`config.mk`:
```
export PLATFORM = ihp-sg13g2
export DESIGN_NAME = sample_ring_writer_flat
export DESIGN_NICKNAME = d
export VERILOG_FILES = /design/src/rtl/sample_ring_writer_if.sv /design/src/rtl/sample_ring_writer.sv /design/src/flat_wrapper.sv
export SDC_FILE = /design/constraint.sdc
export NUM_CORES = 1
export LEC_CHECK = 0
export BUFFER_PORTS_ARGS = -buffer_cell sg13g2_buf_2
export CAP_MARGIN = 20
export CORE_ASPECT_RATIO = 1.75
export CORE_MARGIN = 22
export CORE_UTILIZATION = 29
export DETAILED_ROUTE_END_ITERATION = 12
export GPL_TIMING_DRIVEN = 0
export PLACE_DENSITY = 0.55
export RECOVER_POWER = 100
export SETUP_SLACK_MARGIN = 0.02
export SYNTH_ARGS = -nofsm -noshare
export SYNTH_HDL_FRONTEND = slang
export SYNTH_SLANG_ARGS = --single-unit
```
`constraint.sdc`:
```
create_clock -name clk -period 4.6 [get_ports clk]
set_input_delay 0.46 -clock clk [delete_from_list [all_inputs] [get_ports clk]]
set_output_delay 0.46 -clock clk [all_outputs]
set_load 0.01 [all_outputs]
```
`src/rtl/sample_ring_writer_if.sv`:
```
// Bus bundle for sample_ring_writer: sample sink, RAM port-2 write master, CSR slave and irq.
// The slave modport is the writer's view; master is the surrounding system's view.
interface sample_ring_writer_if #(
    parameter int ADDR_W = 7,
    parameter int DATA_W = 16
);
    logic                  snk_valid;
    logic [DATA_W-1:0]     snk_data;
    logic                  snk_ready;

    logic [ADDR_W-1:0]     ram_address;
    logic                  ram_chipselect;
    logic                  ram_write;
    logic [DATA_W-1:0]     ram_writedata;
    logic [DATA_W/8-1:0]   ram_byteenable;
    logic                  ram_clken;

    logic [1:0]            csr_address;
    logic                  csr_read;
    logic                  csr_write;
    logic [31:0]           csr_writedata;
    logic [31:0]           csr_readdata;

    logic                  irq;

    modport slave (
        input  snk_valid, snk_data,
        output snk_ready,
        output ram_address, ram_chipselect, ram_write, ram_writedata, ram_byteenable, ram_clken,
        input  csr_address, csr_read, csr_write, csr_writedata,
        output csr_readdata,
        output irq
    );

    modport master (
        output snk_valid, snk_data,
        input  snk_ready,
        input  ram_address, ram_chipselect, ram_write, ram_writedata, ram_byteenable, ram_clken,
        output csr_address, csr_read, csr_write, csr_writedata,
        input  csr_readdata,
        input  irq
    );
endinterface

```
`src/rtl/sample_ring_writer.sv`:
```
// Stream-to-RAM ring-buffer writer with Avalon-MM CSR block (CTRL/STATUS/ACK/WATERMARK).
// Define SAMPLE_RING_IRQ_EN to implement the WATERMARK register and the watermark irq.
module sample_ring_writer #(
    parameter int ADDR_W   = 7,
    parameter int DATA_W   = 16,
    parameter int WM_RESET = 64
) (
    input logic clk,
    input logic reset_n,
    sample_ring_writer_if.slave bus
);
    localparam int CNT_W = ADDR_W + 1;
    localparam int DEPTH = 1 << ADDR_W;
    typedef logic [CNT_W-1:0] cnt_t;
    localparam cnt_t CNT_FULL = cnt_t'(DEPTH);

    function automatic cnt_t min_cnt(input logic [7:0] n, input cnt_t c);
        if (int'(n) < int'(c)) return cnt_t'(n);
        return c;
    endfunction

    function automatic cnt_t sat_inc(input cnt_t c, input logic inc);
        if (inc && (c != CNT_FULL)) return c + cnt_t'(1);
        return c;
    endfunction

    logic              ctrl_en_q, ctrl_en_d;
    logic              ctrl_mode_q, ctrl_mode_d;
    logic [ADDR_W-1:0] wr_ptr_q, wr_ptr_d;
    cnt_t              count_q, count_d;
    logic              ovf_q, ovf_d;
    logic              ram_wr_q, ram_wr_d;
    logic [ADDR_W-1:0] ram_addr_q, ram_addr_d;
    logic [DATA_W-1:0] ram_data_q, ram_data_d;
    logic [31:0]       rdata_q, rdata_d;
    logic              irq_q, irq_d;

    logic              clear, full, ready, accept, ack;
    cnt_t              count_ack;
    logic [ADDR_W-1:0] rd_ptr;
    logic [31:0]       status;
    logic [7:0]        wm_val;
    logic              unused_wdata;

    assign unused_wdata = ^bus.csr_writedata[31:8];

`ifdef SAMPLE_RING_IRQ_EN
    logic [7:0] wm_q, wm_d;

    always_comb begin
        wm_d = wm_q;
        if (bus.csr_write && (bus.csr_address == 2'd3)) wm_d = bus.csr_writedata[7:0];
    end

    always_ff @(posedge clk or negedge reset_n) begin
        if (!reset_n) wm_q <= 8'(WM_RESET);
        else          wm_q <= wm_d;
    end

    assign wm_val = wm_q;
`else
    localparam int unused_wm_reset = WM_RESET;
    assign wm_val = 8'd0;
`endif

    always_comb begin
        clear     = bus.csr_write && (bus.csr_address == 2'd0) && bus.csr_writedata[2];
        full      = (count_q == CNT_FULL);
        ready     = ctrl_en_q && !(!ctrl_mode_q && full) && !clear;
        accept    = bus.snk_valid && ready;
        ack       = bus.csr_write && (bus.csr_address == 2'd2);
        count_ack = count_q - (ack ? min_cnt(bus.csr_writedata[7:0], count_q) : '0);
        rd_ptr    = wr_ptr_q - count_q[ADDR_W-1:0];

        status                = '0;
        status[ADDR_W-1:0]    = wr_ptr_q;
        status[8 +: ADDR_W]   = rd_ptr;
        status[16 +: CNT_W]   = count_q;
        status[24]            = ovf_q;
        status[25]            = full;

        wr_ptr_d = wr_ptr_q;
        count_d  = count_q;
        ovf_d    = ovf_q;
        if (clear) begin
            wr_ptr_d = '0;
            count_d  = '0;
            ovf_d    = 1'b0;
        end else begin
            count_d = sat_inc(count_ack, accept);
            if (accept) wr_ptr_d = wr_ptr_q + ADDR_W'(1);
            // Accepting into a still-full ring drops the oldest word.
            if (accept && (count_ack == CNT_FULL)) ovf_d = 1'b1;
        end

        ctrl_en_d   = ctrl_en_q;
        ctrl_mode_d = ctrl_mode_q;
        if (bus.csr_write && (bus.csr_address == 2'd0)) begin
            ctrl_en_d   = bus.csr_writedata[0];
            ctrl_mode_d = bus.csr_writedata[1];
        end

        ram_wr_d   = accept;
        ram_addr_d = accept ? wr_ptr_q : ram_addr_q;
        ram_data_d = accept ? bus.snk_data : ram_data_q;

        rdata_d = '0;
        if (bus.csr_read) begin
            case (bus.csr_address)
                2'd0:    rdata_d = {30'd0, ctrl_mode_q, ctrl_en_q};
                2'd1:    rdata_d = status;
                2'd3:    rdata_d = {24'd0, wm_val};
                default: rdata_d = '0;
            endcase
        end

`ifdef SAMPLE_RING_IRQ_EN
        irq_d = (wm_val != 8'd0) && (int'(count_q) >= int'(wm_val));
`else
        irq_d = 1'b0;
`endif
    end

    always_ff @(posedge clk or negedge reset_n) begin
        if (!reset_n) begin
            ctrl_en_q   <= 1'b0;
            ctrl_mode_q <= 1'b0;
            wr_ptr_q    <= '0;
            count_q     <= '0;
            ovf_q       <= 1'b0;
            ram_wr_q    <= 1'b0;
            ram_addr_q  <= '0;
            ram_data_q  <= '0;
            rdata_q     <= '0;
            irq_q       <= 1'b0;
        end else begin
            ctrl_en_q   <= ctrl_en_d;
            ctrl_mode_q <= ctrl_mode_d;
            wr_ptr_q    <= wr_ptr_d;
            count_q     <= count_d;
            ovf_q       <= ovf_d;
            ram_wr_q    <= ram_wr_d;
            ram_addr_q  <= ram_addr_d;
            ram_data_q  <= ram_data_d;
            rdata_q     <= rdata_d;
            irq_q       <= irq_d;
        end
    end

    assign bus.snk_ready      = ready;
    assign bus.ram_address    = ram_addr_q;
    assign bus.ram_chipselect = ram_wr_q;
    assign bus.ram_write      = ram_wr_q;
    assign bus.ram_writedata  = ram_data_q;
    assign bus.ram_byteenable = '1;
    assign bus.ram_clken      = 1'b1;
    assign bus.csr_readdata   = rdata_q;
    assign bus.irq            = irq_q;
endmodule

```
`src/flat_wrapper.sv`:
```
// flat-port wrapper written by rule: the top's interface ports become plain ports
module sample_ring_writer_flat 
#(
    parameter int ADDR_W   = 7,
    parameter int DATA_W   = 16,
    parameter int WM_RESET = 64
)
  (clk, reset_n, bus_snk_valid, bus_snk_data, bus_snk_ready, bus_ram_address, bus_ram_chipselect, bus_ram_write, bus_ram_writedata, bus_ram_byteenable, bus_ram_clken, bus_csr_address, bus_csr_read, bus_csr_write, bus_csr_writedata, bus_csr_readdata, bus_irq);
  sample_ring_writer_if #(.ADDR_W(ADDR_W), .DATA_W(DATA_W)) bus_i ();
  input logic clk;
  input logic reset_n;
  input wire logic [$bits(bus_i.snk_valid)-1:0] bus_snk_valid;
  input wire logic [$bits(bus_i.snk_data)-1:0] bus_snk_data;
  output wire logic [$bits(bus_i.snk_ready)-1:0] bus_snk_ready;
  output wire logic [$bits(bus_i.ram_address)-1:0] bus_ram_address;
  output wire logic [$bits(bus_i.ram_chipselect)-1:0] bus_ram_chipselect;
  output wire logic [$bits(bus_i.ram_write)-1:0] bus_ram_write;
  output wire logic [$bits(bus_i.ram_writedata)-1:0] bus_ram_writedata;
  output wire logic [$bits(bus_i.ram_byteenable)-1:0] bus_ram_byteenable;
  output wire logic [$bits(bus_i.ram_clken)-1:0] bus_ram_clken;
  input wire logic [$bits(bus_i.csr_address)-1:0] bus_csr_address;
  input wire logic [$bits(bus_i.csr_read)-1:0] bus_csr_read;
  input wire logic [$bits(bus_i.csr_write)-1:0] bus_csr_write;
  input wire logic [$bits(bus_i.csr_writedata)-1:0] bus_csr_writedata;
  output wire logic [$bits(bus_i.csr_readdata)-1:0] bus_csr_readdata;
  output wire logic [$bits(bus_i.irq)-1:0] bus_irq;
  assign bus_i.snk_valid = bus_snk_valid;
  assign bus_i.snk_data = bus_snk_data;
  assign bus_snk_ready = bus_i.snk_ready;
  assign bus_ram_address = bus_i.ram_address;
  assign bus_ram_chipselect = bus_i.ram_chipselect;
  assign bus_ram_write = bus_i.ram_write;
  assign bus_ram_writedata = bus_i.ram_writedata;
  assign bus_ram_byteenable = bus_i.ram_byteenable;
  assign bus_ram_clken = bus_i.ram_clken;
  assign bus_i.csr_address = bus_csr_address;
  assign bus_i.csr_read = bus_csr_read;
  assign bus_i.csr_write = bus_csr_write;
  assign bus_i.csr_writedata = bus_csr_writedata;
  assign bus_csr_readdata = bus_i.csr_readdata;
  assign bus_irq = bus_i.irq;
  sample_ring_writer #(.ADDR_W(ADDR_W), .DATA_W(DATA_W), .WM_RESET(WM_RESET)) u_core (.clk(clk), .reset_n(reset_n), .bus(bus_i));
endmodule
```
# --- After elaboration in Yosys (flattened, before gate mapping) ---
# Index checks and enable logic that the tools add are counted.
word_totals:
  output_inout_bits: 62
  register_bits: 74
  inputBits: 55
op_classes:
  n_eq_ne: 5
  muxes: 15
  n_lt_le_gt_ge: 1
  n_reduce_logical: 15
  n_addsub: 4
ops:
  columns: ["operator", "count"]
  rows:
  - ["case mux 26 bit (2 select lines)", 1]
  - ["two-way mux 8 bit", 6]
  - ["two-way mux 32 bit", 1]
  - ["== test 8 bit (second input constant)", 2]
  - ["two-way mux 7 bit", 2]
  - ["logical AND 1 bit", 9]
  - ["adder 8 x 1 -> 8 bit (second input constant)", 1]
  - ["less-than comparator 8 bit", 1]
  - ["!= test 8 bit (second input constant)", 1]
  - ["subtractor 8 bit", 1]
  - ["adder 7 x 1 -> 7 bit (second input constant)", 1]
  - ["subtractor 7 bit", 1]
  - ["two-way mux 1 bit", 5]
  - ["nonzero test 2 bit", 2]
  - ["logical NOT 1 bit", 3]
  - ["== test 2 x 1 -> 1 bit (second input constant)", 1]
  - ["== test 2 bit (second input constant)", 1]
  - ["logical NOT 2 bit", 1]

# --- Depth between registers and ports, before layout ---
# Gate-level depths: netlist of run 1.
depth:
  word_depth: 11
  ltp_mapped: 13
  mapped_depth_nobuf: 11

# --- Least setup slack after synthesis of run 1 ---
# No wires, ideal clock.
synth_path:
  path_type: "input port to flip-flop"
  startpoint: "input port bus_csr_writedata[5]"
  endpoint: "register u_core.count_q[7]"
  path_slack_ps: 2390
  stages: 11
  arrival_time_ps: 2071
  path_buffers: 0
  cell_sequence: "nor2b_2 > o21ai_1 > a221oi_1 > a21o_2 > a221oi_1 > nor3_2 > xor2_1 > nor4_2 > nand3_1 > xnor2_1 > a221oi_1"
synth_between:
  elab_chain_cells: 11
synth_lines:
  columns: ["item", "line", "rtl"]
  rows:
  - ["start: declaration", "flat_wrapper.sv:24", "input wire logic [$bits(bus_i.csr_writedata)-1:0] bus_csr_writedata;"]
  - ["less-than comparator 8 bit", "sample_ring_writer.sv:18", "if (int'(n) < int'(c)) return cnt_t'(n);"]
  - ["two-way mux 1 bit", "sample_ring_writer.sv:18", null]
  - ["two-way mux 8 bit *", "sample_ring_writer.sv:19", "return c;"]
  - ["two-way mux 8 bit *", "sample_ring_writer.sv:72", "count_ack = count_q - (ack ? min_cnt(bus.csr_writedata[7:0], count_q) : '0);"]
  - ["subtractor 8 bit *", "sample_ring_writer.sv:72", null]
  - ["branches (longest 4 deep; another with adder 8 x 1 -> 8 bit)", null, null]
  - ["two-way mux 8 bit *", "sample_ring_writer.sv:24", "return c;"]
  - ["two-way mux 8 bit *", "sample_ring_writer.sv:85", "if (clear) begin"]
  - ["net u_core.count_d[7]", "sample_ring_writer.sv:30", "cnt_t count_q, count_d;"]
  - ["end signal: assignment", "sample_ring_writer.sv:140", "count_q <= count_d;"]
  - ["end: declaration", "sample_ring_writer.sv:30", null]
# Mark *: on every way through the listed nets, which the timed path passes. The select of a mux whose other input is x is not followed.
# A chain may end at the register's enable or synchronous reset.

# --- Worst setup path after layout of run 1 ---
layout_path:
  startpoint: "input port bus_csr_address[0]"
  endpoint: "register u_core.count_q[7]"
layout_between:
  elab_chain_cells: 11
layout_lines:
  columns: ["item", "line", "rtl"]
  rows:
  - ["start: declaration", "flat_wrapper.sv:21", "input wire logic [$bits(bus_i.csr_address)-1:0] bus_csr_address;"]
  - ["branches (longest 10 deep; another with subtractor 8 bit)", null, null]
  - ["two-way mux 8 bit *", "sample_ring_writer.sv:85", null]
  - ["net u_core.count_d[7]", "sample_ring_writer.sv:30", null]
# Marks and branches as above.

==> metrics.cfg, run 1 <==
[run_status]
status = finished, violations left
violations = max-fanout violations

[power]
p_sw_mw = 0.538
pwr_density_cell_mw_per_mm2 = 272
ir_worst_vdd_mv = 3.67
swShare = 0.242
power.internal_mw = 1.68
seqPwrFrac = 0.460
pwr-share-comb = 0.209
power.share.clock = 0.331
leakagePower_nw = 920

[timing]
max_freq_ghz = 0.334
slew_headroom = 0.824
tightestPinTransition_ns = 0.442
drv_slew = 0
finalSetupViolCount = 0
fin_setup_tns_ns = 0
rsz0062_at_grt = no
drv_fanout = 1
fin_skew_ns = 0.00533
finalHoldViolCount = 0
post-route-period-util = 0.651
min_period_ns = 3.00

[critical_path]
worst_ep_arrival_time_ns = 3.14
endpoint_kind = flop
cp_cell_sequence = dlygate4sd2_1 > buf_1 > nand3b_1 > buf_1 > buf_1 > a21o_1 > a221oi_1 > or2_1 > o21ai_1 > nor3_1 > xor2_1 > nor4_1 > nand3_1 > xnor2_1 > a221oi_1
crit_top_cell = buf_1
r2r-end = u_core.count_q[7]
cp_max_fo = 8
start_kind = input port
crit_required_ns = 4.74
critPathSlowestCell = nor4_1
max_stage_delay_ns = 0.36
r2r_cells = 13
timing.rr.start = u_core.count_q[4]
path_class = in2reg
regToRegSetupSlack_ns = 1.78

[cells_and_area]
stdcell_area_sq_mm = 0.00817
area_growth_pct = 25.1
layout-drive-gt1-share = 0.0963
antenna_cells = 0
nFillCells = 1454
seq_area_sq_mm = 0.00323
layout.nets = 583
multi_input_area_sq_mm = 0.00294

[global_route]
grt_pass1_wl_um = 22500
gr-total-overflow = 0
grt_pass1_vias = 3121
grt_use_total = 0.0559
antenna_found_initial = 0
grt_max_degree = 17

[yosys]
synth_area_per_cell_sq_um = 16.4
netlist-cell-type-count = 38
netlist_area_sq_mm = 0.00653
synth-seq-area-share = 0.495
ys_ff_latch = 66
synthFlopType = dfrbpq_1
yosysWarnings = 1
synth_cells = 398

[min_path]
hold_path_depth = 2
hold_start = u_core.ovf_q
min_to = u_core.bus.csr_readdata[24]
hold_class = reg2reg

[drt]
ant_nets = 0
drc = 0
dr_wl_metal3_um = 6020
vias_per_cell = 6.02
wl_metal4_um = 1170
drt_iter0_drc = 162
wl_um = 15500
drt_pass1_iterations = 4
routedWlPerCell_um = 28.7
drt-metal2-wl_um = 8300
via_count = 3250

[cts]
cts_num_sinks = 66
cts.repair.resized = 0
path_clk_slew_ns = 0.03
holdBufCountCts = 0
root_buffer = buf_8
postCtsSetupBuffers = 0
cts_tree = done
clkLatencyLatePin_ns = 0.29
numCtsBuffers = 17
clk_path_buf_depth = 2
h-tree-depth = 4

[floorplanning]
die_w_um = 157
io_pins = 117
taps = 0
die-area_sq_mm = 0.0382
initial_core_util = 0.293
fp.dieH_um = 243
rows = 52
coreArea_sq_mm = 0.0223

[placement]
gp_congestion = 0.507
dpl_cell_area_sq_mm = 0.00748
hpwlAfterDp_um = 13000
portBuffers = 79

[run]
maxCapViolCount = 0

-- Yosys cell counts, drive strengths merged (4+ instances only) --
library cell	n	share of area
dfrbpq	66	0.50
nor2	54	0.061
nand2	28	0.031
o21ai	26	0.036
a21oi	25	0.036
buf	24	0.031
inv	23	0.019
mux2	20	0.056
xnor2	18	0.040
nor3	16	0.023
a21o	14	0.028
nor2b	12	0.018
nand2b	10	0.015
a221oi	8	0.018
and2	8	0.011
nand3	8	0.011
xor2	7	0.016
nand4	5	0.0083
nor4	5	0.010
a22oi	4	0.0066
and3	4	0.0078
-- layer usage --
metal,track usage,vias to the layer above,part of all wire
Metal1,-,1673,-
Metal2,0.158,1456,0.54
Metal3,0.0710,119,0.39
Metal4,0.00529,2,0.075
Metal5,0,-,0.000065
-- layout by cell type, fill, tap and decap left out, types with 16 or more instances in the layout --
cell type	synthesis	routed
o21ai_1	26	26
buf_16	0	16
buf_2	1	27
nor3_1	15	16
mux2_1	20	20
a21oi_1	23	24
xnor2_1	18	18
buf_1	21	97
nand2_1	28	28
dfrbpq_1	66	66
inv_1	23	37
nor2_1	53	53
-- registers in the layout, indices dropped and copies added, names as in the netlist --
| signal | flops |
|---|---|
| u_core.count_q | 8 |
| u_core.ovf_q | 1 |
| u_core.wr_ptr_q | 7 |
| u_core.bus.ram_chipselect | 1 |
| u_core.ctrl_mode_q | 1 |
| u_core.bus.csr_readdata | 24 |
| u_core.ctrl_en_q | 1 |
| u_core.bus.ram_address | 7 |
| u_core.bus.ram_writedata | 16 |
-- final cells by class --
class,instances,share of cell area
Tie cell,12,0.0107
Inverter,23,0.0153
Clock inverter,14,0.00933
Timing Repair Buffer,101,0.0957
Clock buffer,17,0.0917
Multi-Input combinational cell,283,0.359
Sequential cell,66,0.396
Buffer,24,0.0222
-- metrics by stage --
stage / utilization / setup WS, ns / power [mW] / hold slack (ns) / cells
6_report: 0.367 / 1.60 / 2.22 / 0.279 / 540
5_1_grt: 0.367 / 1.42 / 2.32 / 0.290 / 540
4_1_cts: 0.373 / 2.03 / 2.26 / 0.280 / 540
3_5_place_dp: 0.336 / 1.73 / 1.52 / 0.272 / 509
3_3_place_gp: 0.329 / 1.84 / 1.50 / 0.271 / 487
2_1_floorplan: - / 2.39 / 1.33 / 0.254 / 408
-- power groups by stage --
stage               sequential (mW)  combinational (mW)  clock [mW]
floorplan                      1.03               0.299           0
global placement               1.03               0.475           0
detailed placement             1.03               0.492           0
CTS                            1.03               0.494       0.745
global route                   1.03               0.518       0.771
finish                         1.02               0.465       0.736
-- critical path, delay by kind of cell --
family | cells | cell delay [ns]
AND/OR/NAND/NOR | 5 | 1.08
XOR/XNOR | 2 | 0.32
buffers and inverters | 4 | 0.64
AO/OA/AOI/OAI | 4 | 0.63
-- cells by family (layout without fill, tap and decap cells) --
group,Yosys count,count (layout),share of synthesized area
compound gates,77,77,0.124
xor+xnor,25,25,0.0556
buf+inv,47,179,0.0497
flops,66,66,0.495
mux,20,20,0.0556
other cells,2,12,0.00222
simple gates,161,161,0.218
-- worst max path at each step --
stage | from | to | slack (ns)
CTS | u_core.count_q[4] | u_core.count_q[7] | 2.03
global placement | bus_csr_writedata[7] | u_core.count_q[7] | 1.84
floorplan | bus_csr_writedata[5] | u_core.count_q[7] | 2.39
finish | bus_csr_address[0] | u_core.count_q[7] | 1.60
detailed placement | bus_csr_address[0] | u_core.bus.ram_writedata[11] | 1.73
global route | bus_csr_address[0] | u_core.count_q[7] | 1.42
Power figures use the tool's default switching activity.
==> inputs of run 2 (changes only) <==
--- a/config.mk
+++ b/config.mk
@@ -5,6 +5,7 @@
 export SDC_FILE = /design/constraint.sdc
 export NUM_CORES = 1
 export LEC_CHECK = 0
+export ABC_AREA = 1
 export BUFFER_PORTS_ARGS = -buffer_cell sg13g2_buf_2
 export CAP_MARGIN = 20
 export CORE_ASPECT_RATIO = 1.75
@@ -12,7 +13,7 @@
 export CORE_UTILIZATION = 29
 export DETAILED_ROUTE_END_ITERATION = 12
 export GPL_TIMING_DRIVEN = 0
-export PLACE_DENSITY = 0.55
+export PLACE_DENSITY = 0.56
 export RECOVER_POWER = 100
 export SETUP_SLACK_MARGIN = 0.02
 export SYNTH_ARGS = -nofsm -noshare
==> constraint.sdc (replaced) <==
create_clock -name clk -period 3 [get_ports clk]
set_input_delay 0.3 -clock clk [delete_from_list [all_inputs] [get_ports clk]]
set_output_delay 0.3 -clock clk [all_outputs]
set_load 0.01 [all_outputs]
==> run 2 against run 1 <==
  * The flow still finishes with violations (max-fanout violations)
  * Synthesized cell count fell by 12%
  * Combinational power rose by 55%
  * Total power rose by 53%
  * Worst hold slack got worse by 0.090 ns
  * Utilization rose by 1.1 points
  * Non-clock buffer count fell by 8
  * Via count fell by 17%
  * Critical path depth rose by 12
  * Largest power group unchanged
==> metrics.cfg, run 2 <==
[cts]
cts.repair.resized = 0  ; unchanged
holdBufCountCts = 0  ; unchanged
numCtsBuffers = 17  ; unchanged
clkLatencyLatePin_ns = 0.29  ; about the same
root_buffer = buf_8
path_clk_slew_ns = 0.03  ; about the same
cts_tree = done
clk_path_buf_depth = 2  ; unchanged
postCtsSetupBuffers = 0  ; unchanged
cts_num_sinks = 66  ; unchanged
h-tree-depth = 4  ; unchanged

[floorplanning]
die_w_um = 151  ; -3.9%
taps = 0  ; unchanged
die-area_sq_mm = 0.0351  ; -8.2%
rows = 49  ; -5.8%
fp.dieH_um = 232  ; -4.4%
coreArea_sq_mm = 0.0198  ; -11%
io_pins = 117  ; unchanged
initial_core_util = 0.295  ; +0.00142

[global_route]
grt_pass1_wl_um = 20000  ; -11%
gr-total-overflow = 0  ; unchanged
grt_use_total = 0.0534  ; -0.00246
antenna_found_initial = 0  ; unchanged
grt_max_degree = 17  ; unchanged
grt_pass1_vias = 2856  ; -8.5%

[yosys]
yosysMostFrequentCell = dfrbpq_1
synth_cells = 351  ; -12%
netlist-cell-type-count = 33  ; -13%
ys_ff_latch = 66  ; unchanged
synth_common_cells = dfrbpq_1 (66), nor2_1 (43), inv_1 (40)
synth_area_leaders = dfrbpq_1 (55%), nor2_1 (5.3%), mux2_1 (5.3%), inv_1 (3.7%), nand2_1 (3.5%)
synth_area_per_cell_sq_um = 16.7  ; +1.5%
netlist_area_sq_mm = 0.00584  ; -11%
synth_top_cell_by_area = dfrbpq_1
yosys.area.top_type_share = 0.553  ; +0.0582
synthFlopType = dfrbpq_1
synth-seq-area-share = 0.553  ; +0.0582
yosysWarnings = 1  ; unchanged

[timing]
fin_skew_ns = 0.00485  ; -0.000471 ns
slew_headroom = 0.865  ; +0.0415
max_freq_ghz = 0.375
finalHoldViolCount = 0  ; unchanged
post-route-period-util = 0.889
rsz0062_at_grt = no
min_period_ns = 2.67
drv_slew = 0  ; unchanged
tightestPinTransition_ns = 0.338  ; -0.104 ns
fin_setup_tns_ns = 0  ; unchanged
finalSetupViolCount = 0  ; unchanged
fin_ws_ns = 0.333  ; -1.27 ns
drv_fanout = 1  ; unchanged

[power]
pwr-share-comb = 0.212  ; +0.003
swShare = 0.247  ; +0.00507
power.share.clock = 0.335  ; +0.004
power.internal_mw = 2.55  ; +52%
p_total_mw = 3.39  ; +53%
seqPwrFrac = 0.453  ; -0.007
leakagePower_nw = 804  ; -13%
ir_worst_vdd_mv = 7.71  ; +110%
pwr_density_cell_mw_per_mm2 = 453  ; +67%
p_sw_mw = 0.838  ; +56%

[drt]
drt_iter0_drc = 121  ; -25%
drc = 0  ; unchanged
routedWlPerCell_um = 26.8  ; -6.6%
wl_um = 13100  ; -15%
ant_nets = 0  ; unchanged
drt_pass1_iterations = 4  ; unchanged
vias_per_cell = 5.50  ; -8.5%
via_count = 2697  ; -17%

[critical_path]
start_kind = flop
critPathSlowestCell = dfrbpq_1
path_class = reg2reg
worst_ep_arrival_time_ns = 2.84  ; -0.30 ns
crit_top_cell = nand2_2
endpoint_kind = flop
cp_max_fo = 6  ; -2
max_stage_delay_ns = 0.27  ; -0.09 ns
crit_required_ns = 3.17  ; -1.57 ns

[placement]
gp_congestion = 0.552  ; +9.0%
portBuffers = 80  ; +1.3%
hpwlAfterDp_um = 10900  ; -17%
post-place-ws_ns = 0.258  ; -1.48 ns

[run]
maxCapViolCount = 0  ; unchanged

[cells_and_area]
largest_register_ffs = 24  ; unchanged
final_cell_mix = buf_1 (88), dfrbpq_1 (66), inv_1 (54)
layout-drive-gt1-share = 0.151  ; +0.0547
antenna_cells = 0  ; unchanged
nFillCells = 1313  ; -9.7%
final_util = 0.378  ; +0.0108
layout.nets = 533  ; -8.6%
final_common_cell = buf_1
area_growth_pct = 28.1

[run_status]
violations = max-fanout violations
status = finished, violations left

[min_path]
hold_class = in2reg

[run 2: cell count changes after synthesis, sizes merged, moves of 5 or more]
cell / delta
a21o: -12
inv: +21
nor2: -7
buf: -5
a21oi: -5
o21ai: -8
a221oi: -7
nor4: -5
nand2: +16
xnor2: -12
[run 2: layout make-up]
class | count | area (sq um) | area share
plain buffers | 19 | 145 | 0.0194
repair buffers | 98 | 762 | 0.102
inverters | 44 | 261 | 0.0349
clock buffers | 17 | 749 | 0.100
multi-input cells | 220 | 2170 | 0.290
flip-flops and latches | 66 | 3230 | 0.432
tie cells | 12 | 87.1 | 0.0116
clock inverters | 14 | 76.2 | 0.0102
[run 2: final timing paths]
path                                      start                            to  slack, ns  cells after the start
max                           u_core.count_q[1]             u_core.count_q[7]       0.33                     27
min                        bus_csr_writedata[2]             u_core.count_q[1]       0.19                      2
max reg2reg                   u_core.count_q[1]             u_core.count_q[7]       0.33                     27
min reg2reg                        u_core.ovf_q   u_core.bus.csr_readdata[24]       0.28                      2
max in group asynchronous               reset_n     u_core.bus.ram_address[3]       1.88                      5
min in group asynchronous               reset_n  u_core.bus.ram_writedata[15]       0.56                      3
[run 2: routing by layer]
| metal | GRT usage | routed length, um | up-vias | part of all wire |
|---|---|---|---|---|
| Metal5 | 0 | 0 | - | 0 |
| Metal4 | 0 | 152 | 0 | 0.012 |
| Metal3 | 0.0830 | 5700 | 34 | 0.43 |
| Metal2 | 0.137 | 7270 | 1218 | 0.55 |
| Metal1 | - | - | 1445 | - |
[run 2: stage by stage]
step | cells | cell area, sq um | hold WS (ns)
after floorplan | 361 | 5920 | 0.255
after global placement | 441 | 6640 | 0.271
after detailed placement | 459 | 6770 | 0.274
after CTS | 490 | 7600 | 0.180
after global routing | 490 | 7490 | 0.177
final | 490 | 7490 | 0.189
[run 2: cell families (layout without fill, tap and decap cells)]
| group | Yosys count | count (layout) | share of synthesized area |
|---|---|---|---|
| and+or+nand+nor | 148 | 148 | 0.222 |
| DFF | 66 | 66 | 0.553 |
| buffers and inverters | 63 | 192 | 0.0695 |
| AOI/OAI and AO/OA | 45 | 45 | 0.0751 |
| muxes | 17 | 17 | 0.0528 |
| xor gates and xnor gates | 10 | 10 | 0.0248 |
| other | 2 | 12 | 0.00248 |
[run 2: power by group through the flow]
stage / Combinational, mW / Sequential (mW) / Clock [mW]
3_5_place_dp: 0.753 / 1.55 / 0
6_report: 0.721 / 1.54 / 1.13
5_1_grt: 0.815 / 1.55 / 1.19
3_3_place_gp: 0.736 / 1.55 / 0
4_1_cts: 0.758 / 1.54 / 1.15
2_1_floorplan: 0.494 / 1.55 / 0
[run 2: critical path: cells and delay by family (launching register included)]
family,cells,cell delay [ns]
buf+inv,3,0.26
compound gates,1,0.12
simple gates,22,1.72
xor+xnor,1,0.17
flops,1,0.27
==> inputs of run 3 (changes only) <==
--- a/config.mk
+++ b/config.mk
@@ -8,7 +8,6 @@
 export ABC_AREA = 1
 export BUFFER_PORTS_ARGS = -buffer_cell sg13g2_buf_2
 export CAP_MARGIN = 20
-export CORE_ASPECT_RATIO = 1.75
 export CORE_MARGIN = 22
 export CORE_UTILIZATION = 29
 export DETAILED_ROUTE_END_ITERATION = 12
==> run 3 against run 2 <==
  * The run still ends with max-fanout violations unresolved
  * Total power is 0.25% lower
  * Clock-buffer cell count unchanged
  * Flip-flop and latch count did not move
  * Non-clock buffer count shrank 1
  * Critical path type unchanged
  * Clock power is essentially flat
  * Critical path depth is 2 lower
  * Sequential power is essentially flat
  * Clock skew up 0.0014 ns
  * Combinational power is essentially flat
  * Critical endpoint unchanged
  * Highest routed layer unchanged
  * Utilization is essentially flat
  * Final cell count down 0.20%
==> metrics.cfg, run 3 (synthesis results as in run 2) <==
[run_status]
status = finished, violations left
violations = max-fanout violations

[cts]
cts.repair.resized = 0  ; unchanged
cts_num_sinks = 66  ; unchanged
cts_tree = done
root_buffer = buf_8
numCtsBuffers = 17  ; unchanged
clkLatencyLatePin_ns = 0.29  ; about the same
holdBufCountCts = 0  ; unchanged
path_clk_slew_ns = 0.03  ; about the same
postCtsSetupBuffers = 0  ; unchanged
clk_path_buf_depth = 2  ; unchanged
h-tree-depth = 4  ; unchanged

[drt]
drc = 0  ; unchanged
ant_nets = 0  ; unchanged
wl_um = 12300  ; -6.2%
drt_pass1_iterations = 4  ; unchanged
routedWlPerCell_um = 25.2  ; -6.0%
vias_per_cell = 5.40  ; -1.8%
via_count = 2642  ; -2.0%
drt_iter0_drc = 101  ; -17%

[critical_path]
regToRegSetupSlack_ns = 0.39  ; +0.05 ns
worst_ep_arrival_time_ns = 2.79  ; -0.05 ns
timing.rr.start = u_core.count_q[3]
critPathTopFamily = simple AND/OR/NAND/NOR gates
r2r-end = u_core.count_q[7]
path_class = reg2reg
crit_start = u_core.count_q[3]
crit_top_cell = nand2_2
crit_required_ns = 3.17  ; about the same
critPathSlowestCell = dfrbpq_1
endpoint_kind = flop
max_stage_delay_ns = 0.22  ; -0.05 ns
crit_buf_inv = 4  ; +1
r2r_cells = 25  ; -7.4%
cp_max_fo = 6  ; unchanged
start_kind = flop

[power]
p_total_mw = 3.38  ; -0.25%
leakagePower_nw = 809  ; +0.64%
pwr_density_cell_mw_per_mm2 = 452  ; -0.22%
ir_worst_vdd_mv = 2.79  ; -64%

[timing]
tightestPinTransition_ns = 0.355  ; +0.0175 ns
finalHoldViolCount = 0  ; unchanged
fin_ws_ns = 0.386  ; +0.0532 ns
drv_slew = 0  ; unchanged
min_period_ns = 2.61  ; -0.0532 ns
fin_setup_tns_ns = 0  ; unchanged
fin_skew_ns = 0.00628  ; +0.00143 ns
max_freq_ghz = 0.383  ; +2.0%
drv_fanout = 1  ; unchanged
post-route-period-util = 0.871  ; -0.0177
rsz0062_at_grt = no
holdWs_ns = 0.189  ; -0.0000510 ns
slew_headroom = 0.858  ; -0.00698
finalSetupViolCount = 0  ; unchanged

[global_route]
gr-total-overflow = 0  ; unchanged
antenna_found_initial = 0  ; unchanged
grt_use_total = 0.0489  ; -0.00450
grt_pass1_vias = 2657  ; -7.0%
grt_max_degree = 17  ; unchanged
grt_pass1_wl_um = 18400  ; -8.0%

[floorplanning]
die_w_um = 186  ; +23%
die-area_sq_mm = 0.0346  ; -1.4%
fp.dieH_um = 186  ; -20%
io_pins = 117  ; unchanged
rows = 37  ; -24%
coreArea_sq_mm = 0.0198  ; -0.11%
taps = 0  ; unchanged
initial_core_util = 0.295  ; +0.000324

[cells_and_area]
multi_input_area_sq_mm = 0.00218  ; +0.17%
largest_register_ffs = 24  ; unchanged
layout-drive-gt1-share = 0.155  ; +0.00440
area_growth_pct = 28.1  ; about the same
layout.nets = 532  ; -0.19%
stdcell_area_sq_mm = 0.00749  ; about the same
final_common_cell = buf_1
antenna_cells = 0  ; unchanged
seq_area_sq_mm = 0.00323  ; unchanged
nFillCells = 1296  ; -1.3%
final_cell_mix = buf_1 (86), dfrbpq_1 (66), inv_1 (54)

[placement]
post-place-ws_ns = 0.375  ; +0.118 ns
gp_congestion = 0.542  ; -1.9%
dpl_cell_area_sq_mm = 0.00677  ; -0.11%
hpwlAfterDp_um = 10200  ; -6.4%
portBuffers = 80  ; unchanged

[min_path]
hold_path_depth = 2  ; unchanged
hold_class = in2reg
hold_start = bus_csr_writedata[2]
min_to = u_core.count_q[1]

[run]
maxCapViolCount = 0  ; unchanged

run 3: worst max-delay path by stage:
| stage | endpoint | depth (start not counted) |
|---|---|---|
| 3_3_place_gp | u_core.count_q[7] | 27 |
| 5_1_grt | u_core.count_q[7] | 25 |
| 3_5_place_dp | u_core.bus.ram_address[0] | 14 |
| 2_1_floorplan | u_core.count_q[7] | 25 |
| 4_1_cts | u_core.count_q[7] | 27 |
| 6_report | u_core.count_q[7] | 25 |
run 3: where the power goes:
group          internal [mW]  switching, mW
clock                  0.810          0.318
combinational          0.293          0.425
sequential              1.45         0.0875
run 3: layer usage:
layer	global-route usage	wire, um	vias up	part of all wire
Metal4	0.000530	177	0	0.014
Metal5	0	0	-	0
Metal2	0.127	6590	1174	0.54
Metal3	0.0747	5540	35	0.45
Metal1	-	-	1433	-
run 3: area by class of cell:
cell class	instances	share of cell area
tie cells	12	0.0116
repair buffers	97	0.101
inverters	44	0.0349
flip-flops and latches	66	0.432
plain buffers	19	0.0194
clock buffers	17	0.100
clock inverters	14	0.0102
multi-input cells	220	0.291
run 3: worst reg2reg max path: stages, from the launching register on:
cell and delay, ns:
dfrbpq_1 0.22, inv_1 0.14, nor2_1 0.10, inv_1 0.06, nand2_2 0.04, nand2_2 0.05
nand2_2 0.03, nand2_2 0.04, nand2_1 0.11, and2_1 0.12, buf_4 0.10, nand2_2 0.06
inv_1 0.10, a21oi_1 0.12, nand2_1 0.07, nand2_2 0.06, nand2_1 0.05, nand2_2 0.07
xor2_1 0.18, nor2_1 0.07, nand3_1 0.10, nand4_1 0.20, nor3_2 0.16, nand3_1 0.14
nand2b_2 0.05, nor2b_2 0.09
run 3: stage by stage:
stage | cells | utilization
3_5_place_dp | 458 | 0.342
5_1_grt | 489 | 0.378
3_3_place_gp | 441 | 0.335
6_report | 489 | 0.378
2_1_floorplan | 361 | -
4_1_cts | 489 | 0.383
